==> config.mk <==
export PLATFORM = asap7
export DESIGN_NAME = alu_nibble_sequencer
export DESIGN_NICKNAME = d
export VERILOG_FILES = /design/src/rtl/alu_seq_pkg.sv /design/src/rtl/alu_nibble_sequencer_alu4_core.sv /design/src/rtl/alu_nibble_sequencer.sv
export SDC_FILE = /design/constraint.sdc
export NUM_CORES = 1
export LEC_CHECK = 0
export BUFFER_PORTS_ARGS = -buffer_cell BUFx2_ASAP7_75t_R
export CORE_UTILIZATION = 60
export CORNER = TC
export CTS_BUF_LIST = BUFx16f_ASAP7_75t_R
export DETAILED_ROUTE_END_ITERATION = 16
export PLACE_DENSITY = 0.85
export SETUP_SLACK_MARGIN = 5.0
export SLEW_MARGIN = 5
export SYNTH_ARGS = -nofsm -noshare
export SYNTH_HDL_FRONTEND = slang
export SYNTH_SLANG_ARGS = --single-unit
==> constraint.sdc <==
# times in ps, capacitances in fF
create_clock -name clk -period 1210 [get_ports clk]
set_clock_uncertainty 20 [all_clocks]
set_input_delay 60.5 -clock clk [delete_from_list [all_inputs] [get_ports clk]]
set_output_delay 60.5 -clock clk [all_outputs]
set_load 1 [all_outputs]
==> src/rtl/alu_seq_pkg.sv <==
// Shared definitions for the byte-wide sequencer around the 4-bit ALU core:
// function codes and the controller state encoding.
package alu_seq_pkg;

  localparam logic [2:0] F_ADD  = 3'b000;
  localparam logic [2:0] F_SUB  = 3'b001;
  localparam logic [2:0] F_AND  = 3'b010;
  localparam logic [2:0] F_OR   = 3'b011;
  localparam logic [2:0] F_XOR  = 3'b100;
  localparam logic [2:0] F_PASS = 3'b101;

  typedef enum logic [1:0] {
    S_IDLE = 2'd0,
    S_LOW  = 2'd1,
    S_HIGH = 2'd2,
    S_DONE = 2'd3
  } state_t;

  function automatic logic is_arith(input logic [2:0] f);
    return (f == F_ADD) || (f == F_SUB);
  endfunction

endpackage

==> src/rtl/alu_nibble_sequencer_alu4_core.sv <==
// Combinational 4-bit ALU. Carry-in is an explicit port so nibble passes can be
// chained; for subtract B is inverted here and the caller supplies the +1.
module alu4_core
  import alu_seq_pkg::*;
(
  input  logic [3:0] a,
  input  logic [3:0] b,
  input  logic [2:0] func,
  input  logic       carry_in,
  output logic [3:0] y,
  output logic       c_out,
  output logic       v
);

  logic [3:0] b_eff;
  logic [4:0] sum;

  always_comb begin
    b_eff = (func == F_SUB) ? ~b : b;
    sum   = {1'b0, a} + {1'b0, b_eff} + {4'b0000, carry_in};
    y     = a;
    c_out = 1'b0;
    v     = 1'b0;
    case (func)
      F_ADD, F_SUB: begin
        y     = sum[3:0];
        c_out = sum[4];
        v     = (a[3] == b_eff[3]) && (sum[3] != a[3]);
      end
      F_AND:   y = a & b;
      F_OR:    y = a | b;
      F_XOR:   y = a ^ b;
      default: y = a;
    endcase
  end

endmodule

==> src/rtl/alu_nibble_sequencer.sv <==
// Runs 8-bit operations through alu4_core as a low-nibble pass then a
// high-nibble pass with chained carry; result and flags update atomically.
module alu_nibble_sequencer
  import alu_seq_pkg::*;
(
  input  logic       clk,
  input  logic       reset,
  input  logic       start,
  input  logic [7:0] op_a,
  input  logic [7:0] op_b,
  input  logic [2:0] func,
  output logic       busy,
  output logic       done,
  output logic [7:0] result,
  output logic       flag_z,
  output logic       flag_n,
  output logic       flag_c,
  output logic       flag_v
);

  state_t     state, state_next;
  logic [7:0] a_reg, b_reg;
  logic [2:0] func_reg;
  logic [3:0] low_reg;
  logic       carry_reg;
  logic       accept;

  logic [3:0] alu_a, alu_b, alu_y;
  logic       alu_cin, alu_cout, alu_v;

  alu4_core u_core (
    .a        (alu_a),
    .b        (alu_b),
    .func     (func_reg),
    .carry_in (alu_cin),
    .y        (alu_y),
    .c_out    (alu_cout),
    .v        (alu_v)
  );

  always_comb begin
    state_next = state;
    accept     = 1'b0;
    busy       = 1'b0;
    done       = 1'b0;
    alu_a      = a_reg[3:0];
    alu_b      = b_reg[3:0];
    alu_cin    = (func_reg == F_SUB);
    case (state)
      S_IDLE: begin
        accept = start;
        if (start) state_next = S_LOW;
      end
      S_LOW: begin
        busy       = 1'b1;
        state_next = S_HIGH;
      end
      S_HIGH: begin
        busy       = 1'b1;
        alu_a      = a_reg[7:4];
        alu_b      = b_reg[7:4];
        alu_cin    = carry_reg;
        state_next = S_DONE;
      end
      S_DONE: begin
        done       = 1'b1;
        accept     = start;
        state_next = start ? S_LOW : S_IDLE;
      end
      default: state_next = S_IDLE;
    endcase
  end

  always_ff @(posedge clk or posedge reset) begin
    if (reset) begin
      state     <= S_IDLE;
      a_reg     <= '0;
      b_reg     <= '0;
      func_reg  <= '0;
      low_reg   <= '0;
      carry_reg <= 1'b0;
      result    <= '0;
      flag_z    <= 1'b0;
      flag_n    <= 1'b0;
      flag_c    <= 1'b0;
      flag_v    <= 1'b0;
    end else begin
      state <= state_next;
      if (accept) begin
        a_reg    <= op_a;
        b_reg    <= op_b;
        func_reg <= func;
      end
      if (state == S_LOW) begin
        low_reg   <= alu_y;
        carry_reg <= alu_cout;
      end
      // Whole byte and all flags commit together so result is never half-updated.
      if (state == S_HIGH) begin
        result <= {alu_y, low_reg};
        flag_z <= ({alu_y, low_reg} == 8'h00);
        flag_n <= alu_y[3];
        flag_c <= is_arith(func_reg) & alu_cout;
        flag_v <= is_arith(func_reg) & alu_v;
      end
    end
  end

endmodule

## After elaboration in Yosys (flattened, before gate mapping)

Index checks and enable logic that the tools add are counted.

- $add $sub $neg: 2
- Eq/ne operators: 10
- Multiplexer cells: 13
- Bitwise logic cells: 6
- Reduce and logical (&&, ||, !) cells: 8

Operators by type and width:

| kind | count |
|---|---|
| one-hot mux 4 bit (4 select lines) | 1 |
| two-way mux 4 bit | 3 |
| logical NOT 8 bit | 1 |
| one-hot mux 2 bit (4 select lines) | 1 |
| two-way mux 1 bit | 7 |
| == test 3 x 2 -> 1 bit, second input constant | 2 |
| OR reduction 2 bit | 3 |
| adder 4 x 4 -> 5 bit | 1 |
| adder 5 x 1 -> 5 bit | 1 |
| bitwise AND 4 bit | 1 |
| == test 2 bit, second input constant | 2 |
| inverter 4 bit | 1 |
| bitwise OR 4 bit | 1 |
| XOR 4 bit | 1 |
| == test 3 x 1 -> 1 bit, second input constant | 1 |
| == test 3 bit, second input constant | 1 |
| logical NOT 3 bit | 1 |
| bitwise AND 1 bit | 2 |
| == test 2 x 1 -> 1 bit, second input constant | 1 |
| logical NOT 2 bit | 1 |
| two-way mux 2 bit | 1 |
| != test 2 bit, second input constant | 1 |
| == test 1 bit | 1 |
| logical AND 1 bit | 1 |
| other kinds (2) | 2 |

- Register bits after elaboration: 38
- Bits of input ports: 22
- Word-level logic and storage cells: 50

## Logic depth before layout (Yosys ltp)

Gate-level depths: netlist of the first run.

- Depth after elaboration: 10
- Gate-level depth with buffers: 13

## By module

From an unflattened synthesis of the first run, not the netlist that was laid out.

- Cell total of the unflattened synthesis: 270
- Area, all modules: 35.546 um^2

Modules (own cells, without submodules):

| module | instances | cells each | area each (um^2) |
|---|---|---|---|
| alu_nibble_sequencer | 1 | 188 | 26.638 |
| alu4_core | 1 | 82 | 8.908 |

## Worst setup path before layout of the first run

No wires, ideal clock.

- Path kind: reg-to-reg
- Start: reg state[0]
- End: reg flag_z
- Setup time: 21.9 ps
- Arrival: 412.8 ps
- Required time: 1,168.1 ps
- Slack: 755.3 ps
- Stages on the path, launching flop included: 13
- Buffers on the path: 1
- Path through: DFFASRHQNx1 > BUFx4f > AND3x1 > AOI21x1 > XNOR2x2 > FAx1 > INVx1 > FAx1 > XNOR2x2 > XNOR2x2 > NAND2x1 > AO32x1 > AO32x1

- Word-level cells in the longest chain between the ends: 8
- Elaborated cells between the ends (all ways): 13
- Those cells by class: add/sub: 2; eq/ne: 1; mux: 5; bitwise: 4; reduce/logical: 1

RTL lines:

| item | line | source |
|---|---|---|
| start: declaration | alu_nibble_sequencer.sv:21 | `state_t state, state_next;` |
| start signal: assignment | alu_nibble_sequencer.sv:88 | `state <= state_next;` |
| == test 2 bit (*) | alu_nibble_sequencer.sv:49, alu_nibble_sequencer.sv:99 |  |
| two-way mux 4 bit | alu_nibble_sequencer.sv:49 | `case (state)` |
| inverter 4 bit | alu_nibble_sequencer_alu4_core.sv:19 | `b_eff = (func == F_SUB) ? ~b : b;` |
| two-way mux 4 bit | alu_nibble_sequencer_alu4_core.sv:19 |  |
| adder 4 x 4 -> 5 bit | alu_nibble_sequencer_alu4_core.sv:20 | `sum = {1'b0, a} + {1'b0, b_eff} + {4'b0000, carry_in};` |
| adder 5 x 1 -> 5 bit | alu_nibble_sequencer_alu4_core.sv:20 |  |
| one-hot mux 4 bit (4 select lines) | alu_nibble_sequencer_alu4_core.sv:24 | `case (func)` |
| logical NOT 8 bit | alu_nibble_sequencer.sv:101 | `flag_z <= ({alu_y, low_reg} == 8'h00);` |
| end signal: assignment | alu_nibble_sequencer.sv:101 |  |
| end: declaration | alu_nibble_sequencer.sv:15 | `output logic flag_z,` |

Mark *: on every way between the ends. The rest lies on a longest branch, timed or not.
A chain may end at the register's enable or synchronous reset.

## Worst setup path after layout of the first run

- Start: reg state[1]
- End: reg flag_z

The elaborated chain is that of the path after synthesis.

==> results of run 1 <==
==> final timing paths <==
kind / slack, ps / end / cells past startpoint
worst max-delay path: 692 / flag_z / 12
worst min-delay path: 24 / a_reg[0] / 2
min in group asynchronous: 37 / result[4] / 3
max in group asynchronous: 1103 / flag_v / 3
worst max register to register: 692 / flag_z / 12
worst min register to register: 51 / flag_z / 2
==> layout make-up <==
class | instances | area (sq um)
Clock inverter | 3 | 0.204
Tap cell | 54 | 1.57
Fill cell | 305 | 13.6
Clock buffer | 5 | 1.60
Multi-Input combinational cell | 172 | 18.5
Timing Repair Buffer | 37 | 2.73
Inverter | 26 | 1.24
Tie cell | 37 | 1.62
Sequential cell | 37 | 14.0
==> synthesized netlist by cell type (all sizes together) <==
master,instances,area (sq um)
AND2,14,1.28
AND3,9,0.787
AND4,4,0.408
AND5,1,0.117
AO21,10,0.875
AO211,2,0.467
AO22,4,0.539
AO221,3,0.437
AO222,1,0.175
AO32,3,0.350
AOI21,9,1.05
AOI211,1,0.175
AOI221,1,0.204
BUF,13,1.12
DFFASRHQN,37,14.0
FA,2,0.408
INV,26,1.24
MAJ,2,0.262
NAND2,37,3.30
NOR2,6,0.525
NOR3,2,0.321
OA21,31,3.16
OA211,4,0.467
OA22,1,0.146
OA33,1,0.146
OAI21,4,0.467
OAI22,1,0.146
OR2,4,0.350
OR3,6,0.525
OR4,1,0.102
TIEHI,1,0.0437
XNOR2,8,1.31
==> routing by layer <==
| metal | wire [um] | vias to the layer above |
|---|---|---|
| M7 | 0 | - |
| M1 | - | 937 |
| M5 | 23 | 0 |
| M6 | 0 | 0 |
| M4 | 69 | 25 |
| M3 | 311 | 163 |
| M2 | 224 | 1352 |
==> cell families (layout without fill, tap and decap cells) <==
kind of cell | after synthesis | count (layout)
and+or+nand+nor | 84 | 84
AOI/OAI and AO/OA | 76 | 76
buffers and inverters | 39 | 71
DFF | 37 | 37
xor gates and xnor gates | 8 | 8
adders and majority gates | 4 | 4
other | 1 | 37
==> report_power, final <==
group          internal [mW]  switching, mW  leakage, nW  total [mW]
sequential            0.0618         0.0231         6.81      0.0849
combinational         0.0903         0.0881         18.6       0.178
clock                 0.0293         0.0155         2.76      0.0448
total                  0.181          0.127         28.2       0.308
==> worst max-delay path, cell delays in order (launching register included) <==
cell,delay [ps]
DFFASRHQNx1,98
INVx3,43
NAND2x2,36
AOI21x1,40
XNOR2x2,46
FAx1,23
INVx1,21
FAx1,27
XNOR2x2,42
XNOR2x2,26
NAND2x1,10
AO32x1,35
AO32x1,28
==> out/qor.csv, run 1 <==
metric;value;unit
status;completed;
final_util;75.3;%
areaGrowthSynthToFinish;18.8;%
initial_core_util;63.4;%
rows;27;
synth_cell_types;42;
critPathKind;flop to flop;
synth_area_per_cell;0.140;sq um
syn_area;34.9;sq um
rsz0062_at_grt;no;
drc;0;
layout_common_cells;DFFASRHQNx1 (37), TIEHIx1 (37), NAND2x1 (36);
diodes;0;
use_m2;20.6;%
cts_resized;0;
fin_ws;692;ps
numCtsBuffers;5;
crit_arrival;519;ps
tns;0;ps
p_leak;28.2;nW
drv_cap;0;
grt_use_total;9.15;%
avgViaCountPerCell;6.68;
die_h;9.63;um
core-area;55.1;sq um
cts.clk_slew.worst_paths;11;ps
cts_tree;done;
htreeDepth;2;
clk_latency;41;ps
hold_viol;0;
synth_compound_area_share;25.2;%
total_power;0.308;mW
synth_comb_area_leader;compound AO/OA/AOI/OAI gates;
antenna_left;0;
synth_cells;249;
cts_root_buffer;BUFx16f;
cts_setup_buffers;0;
dp_slack;696;ps
seq_area_frac_synth;40.2;%
numPortBuffers;35;
synthSimpleGateAreaFrac;22.1;%
cts.sinks;37;
dr.pass1.iters;4;
drt_first_iter_violations;50;
grt-ovfl-total;0;
post_drt_wl_per_cell;1.69;um
grt.m4_usage;3.22;%
crit_path_max_fanout;16;
setup_viol;0;
drive_gt1_share;36.9;%
die_w;9.63;um
powerDensity;7420;nW/um^2
hold_buffers;0;
synth_xor_area_share;3.76;%
io_pins;36;
grt_max_degree;39;
cp-end-kind;flop;
fin_nets;340;
start_kind;flop;
hp-class;input port to flop;
final_cells;371;
crit_start;state[1];
tightest_slew;141;ps
period_share;42.8;%
grt.busiest_layer;M2;
yosys_warnings;1;
hpwl;482;um
grt_pass1_vias;2274;
num_vias;2477;
gp_congestion;0.540;
die-area;92.7;sq um
routed_wl;628;um
dp.cells;363;
placed_area;39.7;sq um
synthAdderAreaFrac;1.92;%
ys_seq_elements;37;
grt_util_m3;18.3;%
cp_data_required_time;1210;ps
relSlewSlack;55.9;%
maxSlewViolCount;0;
hold_ws;23.8;ps
hold_path_startpoint;op_a[0];
fmax;1.93;GHz
clockBufferDepth;2;
ir_worst_vdd;2.13;mV
worstReg2RegStart;state[1];
fin_crit;518;ps
grt_first_pass_wirelength;1050;um
stdcell_area;41.5;sq um
Power figures use the tool's default switching activity.
==> run 2, diff against run 1 <==
--- a/config.mk
+++ b/config.mk
@@ -5,12 +5,13 @@
 export SDC_FILE = /design/constraint.sdc
 export NUM_CORES = 1
 export LEC_CHECK = 0
+export ABC_AREA = 1
 export BUFFER_PORTS_ARGS = -buffer_cell BUFx2_ASAP7_75t_R
-export CORE_UTILIZATION = 60
+export CORE_UTILIZATION = 59
 export CORNER = TC
 export CTS_BUF_LIST = BUFx16f_ASAP7_75t_R
 export DETAILED_ROUTE_END_ITERATION = 16
-export PLACE_DENSITY = 0.85
+export PLACE_DENSITY = 0.83
 export SETUP_SLACK_MARGIN = 5.0
 export SLEW_MARGIN = 5
 export SYNTH_ARGS = -nofsm -noshare
==> constraint.sdc (replaced) <==
# times in ps, capacitances in fF
create_clock -name clk -period 520 [get_ports clk]
set_clock_uncertainty 20 [all_clocks]
set_input_delay 26 -clock clk [delete_from_list [all_inputs] [get_ports clk]]
set_output_delay 26 -clock clk [all_outputs]
set_load 1 [all_outputs]
==> run 2 against run 1 <==
- critical path depth unchanged
- largest cell class unchanged
- cell count is 16% higher
- sequential share of layout area down 3.3 points
- global-route usage is 0.23 points higher
- register-to-register slack lost 640 ps
- wire length is 14% higher
- clock-buffer cell count unchanged
==> out/qor.csv, run 2 <==
metric;value;unit;change
status;completed;;
cts_resized;0;;unchanged
critPathKind;flop to flop;;
rrSetupSlack;53;ps;-639 ps
hpwl;539;um;+12%
htreeDepth;2;;unchanged
grt_first_pass_wirelength;1190;um;+13%
diodes;0;;unchanged
ys_seq_elements;37;;unchanged
avgViaCountPerCell;6.29;;-5.8%
dp_slack;60.9;ps;-635 ps
cts.clk_slew.worst_paths;11;ps;about the same
die-area;100;sq um;+8.3%
crit-reg2reg-capture;flag_z;;
worstReg2RegStart;func_reg[1];;
hold_viol;0;;unchanged
crit_family;simple AND/OR/NAND/NOR gates;;
hold_buffers;20;;+20
io_pins;36;;unchanged
fmax;2.14;GHz;+11%
tns;0;ps;unchanged
fin_crit;467;ps;-50.8 ps
routed_wl;719;um;+14%
setup_viol;0;;unchanged
wl_m3;377;um;+21%
cpMaxStageDelayCell;DFFASRHQNx1;;
antenna_left;0;;unchanged
drt_first_iter_violations;81;;+62%
m2_length;249;um;+11%
cp-end-kind;flop;;
ys_async_sr_fraction;100;%;unchanged
die_h;10.0;um;+4.1%
rsz0062_at_grt;no;;
relSlewSlack;60.5;%;+4.6 points
crit_path_max_fanout;8;;-8
syn_area;38.0;sq um;+8.7%
fin_nets;397;;+17%
yosys_warnings;1;;unchanged
cts.sinks;37;;unchanged
reg2reg_depth;12;;unchanged
yosys-top-cells-area;DFFASRHQNx1 (37%), NOR2x1 (9.0%), AO21x1 (8.3%), AOI21x1 (8.0%), OAI21x1 (7.4%);;
synth_top_cells_by_count;NOR2x1 (39), DFFASRHQNx1 (37), AO21x1 (36);;
drc;0;;unchanged
areaGrowthSynthToFinish;21.2;%;
crit_chain;NAND2x2, NOR2x2, AO21x1, FAx1, INVx1, FAx1, NOR2x1, INVx1, NAND3x1, NOR2x1, NAND2x1, OAI21x1;;
clk_latency;41;ps;about the same
hp-class;input port to asynchronous set/reset pin;;
core-area;62.6;sq um;+14%
synth_area_per_cell;0.136;sq um;-3.3%
gp_congestion;0.584;;+8.1%
die_w;10.0;um;+4.1%
synth-main-ff-cell;DFFASRHQNx1;;
dr.pass1.iters;4;;unchanged
netlist.area_leader.share;36.9;%;-3.2 points
numCtsBuffers;5;;unchanged
synth_cells;280;;+12%
layout_common_cells;BUFx2 (55), NOR2x1 (39), DFFASRHQNx1 (37), TIEHIx1 (37), AO21x1 (36);;
route.m4.wl;69;um;unchanged
synth_top_area_cell;DFFASRHQNx1;;
initial_core_util;60.7;%;-2.7 points
critPathBufInv;2;;unchanged
cts_setup_buffers;0;;unchanged
post_drt_wl_per_cell;1.67;um;-1.4%
cts_root_buffer;BUFx16f;;
maxSlewViolCount;0;;unchanged
synth_cell_types;29;;-31%
start_kind;flop;;
cts_tree;done;;
tightest_slew;126;ps;-14.6 ps
clockBufferDepth;2;;unchanged
num_vias;2712;;+9.5%
seq_area_frac_synth;36.9;%;-3.2 points
period_share;89.9;%;+47 points
cp_slowest_stage_delay;88;ps;-9 ps
grt-ovfl-total;0;;unchanged
grt_max_degree;39;;unchanged
numPortBuffers;35;;unchanged
final_common_cell;BUFx2;;
fin_ws;52.6;ps;-639 ps
crit_arrival;480;ps;-39 ps
cp_data_required_time;533;ps;-678 ps
drive_gt1_share;27.3;%;-9.6 points
yosys.cell_count.top_type;NOR2x1;;
grt_use_total;9.39;%;+0.23 points
rows;29;;+7.4%
drv_cap;0;;unchanged
grt_pass1_vias;2632;;+16%
[run 2: cell type report]
| class | instances | area, sq um |
|---|---|---|
| multi-input combinational | 194 | 20.5 |
| timing repair buffer | 61 | 4.59 |
| tap | 58 | 1.69 |
| clock inverter | 2 | 0.102 |
| inverter | 37 | 1.90 |
| fill | 312 | 16.5 |
| tie | 37 | 1.62 |
| sequential | 37 | 14.0 |
| clock buffer | 5 | 1.60 |
[run 2: cell families after synthesis]
| kind of cell | after synthesis | share of synthesized area (%) |
|---|---|---|
| adder cells (fa/ha/maj) | 2 | 1.07 |
| other | 1 | 0.115 |
| buffers and inverters | 48 | 8.98 |
| AO/OA/AOI/OAI | 93 | 25.6 |
| flip-flops | 37 | 36.9 |
| AND/OR/NAND/NOR | 98 | 26.8 |
| XOR/XNOR | 1 | 0.422 |
[run 2: how the worst max path moves through the flow]
| stage | from | endpoint | slack (ps) | depth (start not counted) |
|---|---|---|---|---|
| 3_3_place_gp | state[0] | flag_z | 73 | 13 |
| 2_1_floorplan | state[0] | flag_z | 61 | 16 |
| 4_1_cts | state[0] | flag_z | 55 | 13 |
| 5_1_grt | func_reg[1] | flag_z | 42 | 12 |
| 3_5_place_dp | func_reg[1] | flag_z | 61 | 12 |
| 6_report | func_reg[1] | flag_z | 53 | 12 |
[run 2: worst register-to-register path, stage by stage (launching register included)]
cell and delay (ps):
DFFASRHQNx1 88, NAND2x2 50, NOR2x2 40, AO21x1 35
FAx1 39, INVx1 24, FAx1 61, NOR2x1 17
INVx1 13, NAND3x1 25, NOR2x1 19, NAND2x1 17
OAI21x1 11
[run 2: per-layer routing]
layer	part of all wire [%]	track usage, %
M7	0	0
M6	0	0
M5	3.2	2.64
M4	9.6	2.73
M3	52	20.3
M2	35	19.9
[run 2: metrics by stage]
step,util (%),hold WS (ps),cells,area (sq um)
final,73.6,3.28,431,46.0
after CTS,73.6,3.74,431,46.0
after global routing,73.6,3.30,431,46.0
after floorplan,-,13.9,316,39.6
after global placement,68.5,30.5,404,42.9
after detailed placement,68.5,30.8,404,42.9
Power of run 2 is not shown: default switching activity piles up to over one toggle a cycle in this logic, so the estimate is an artifact.
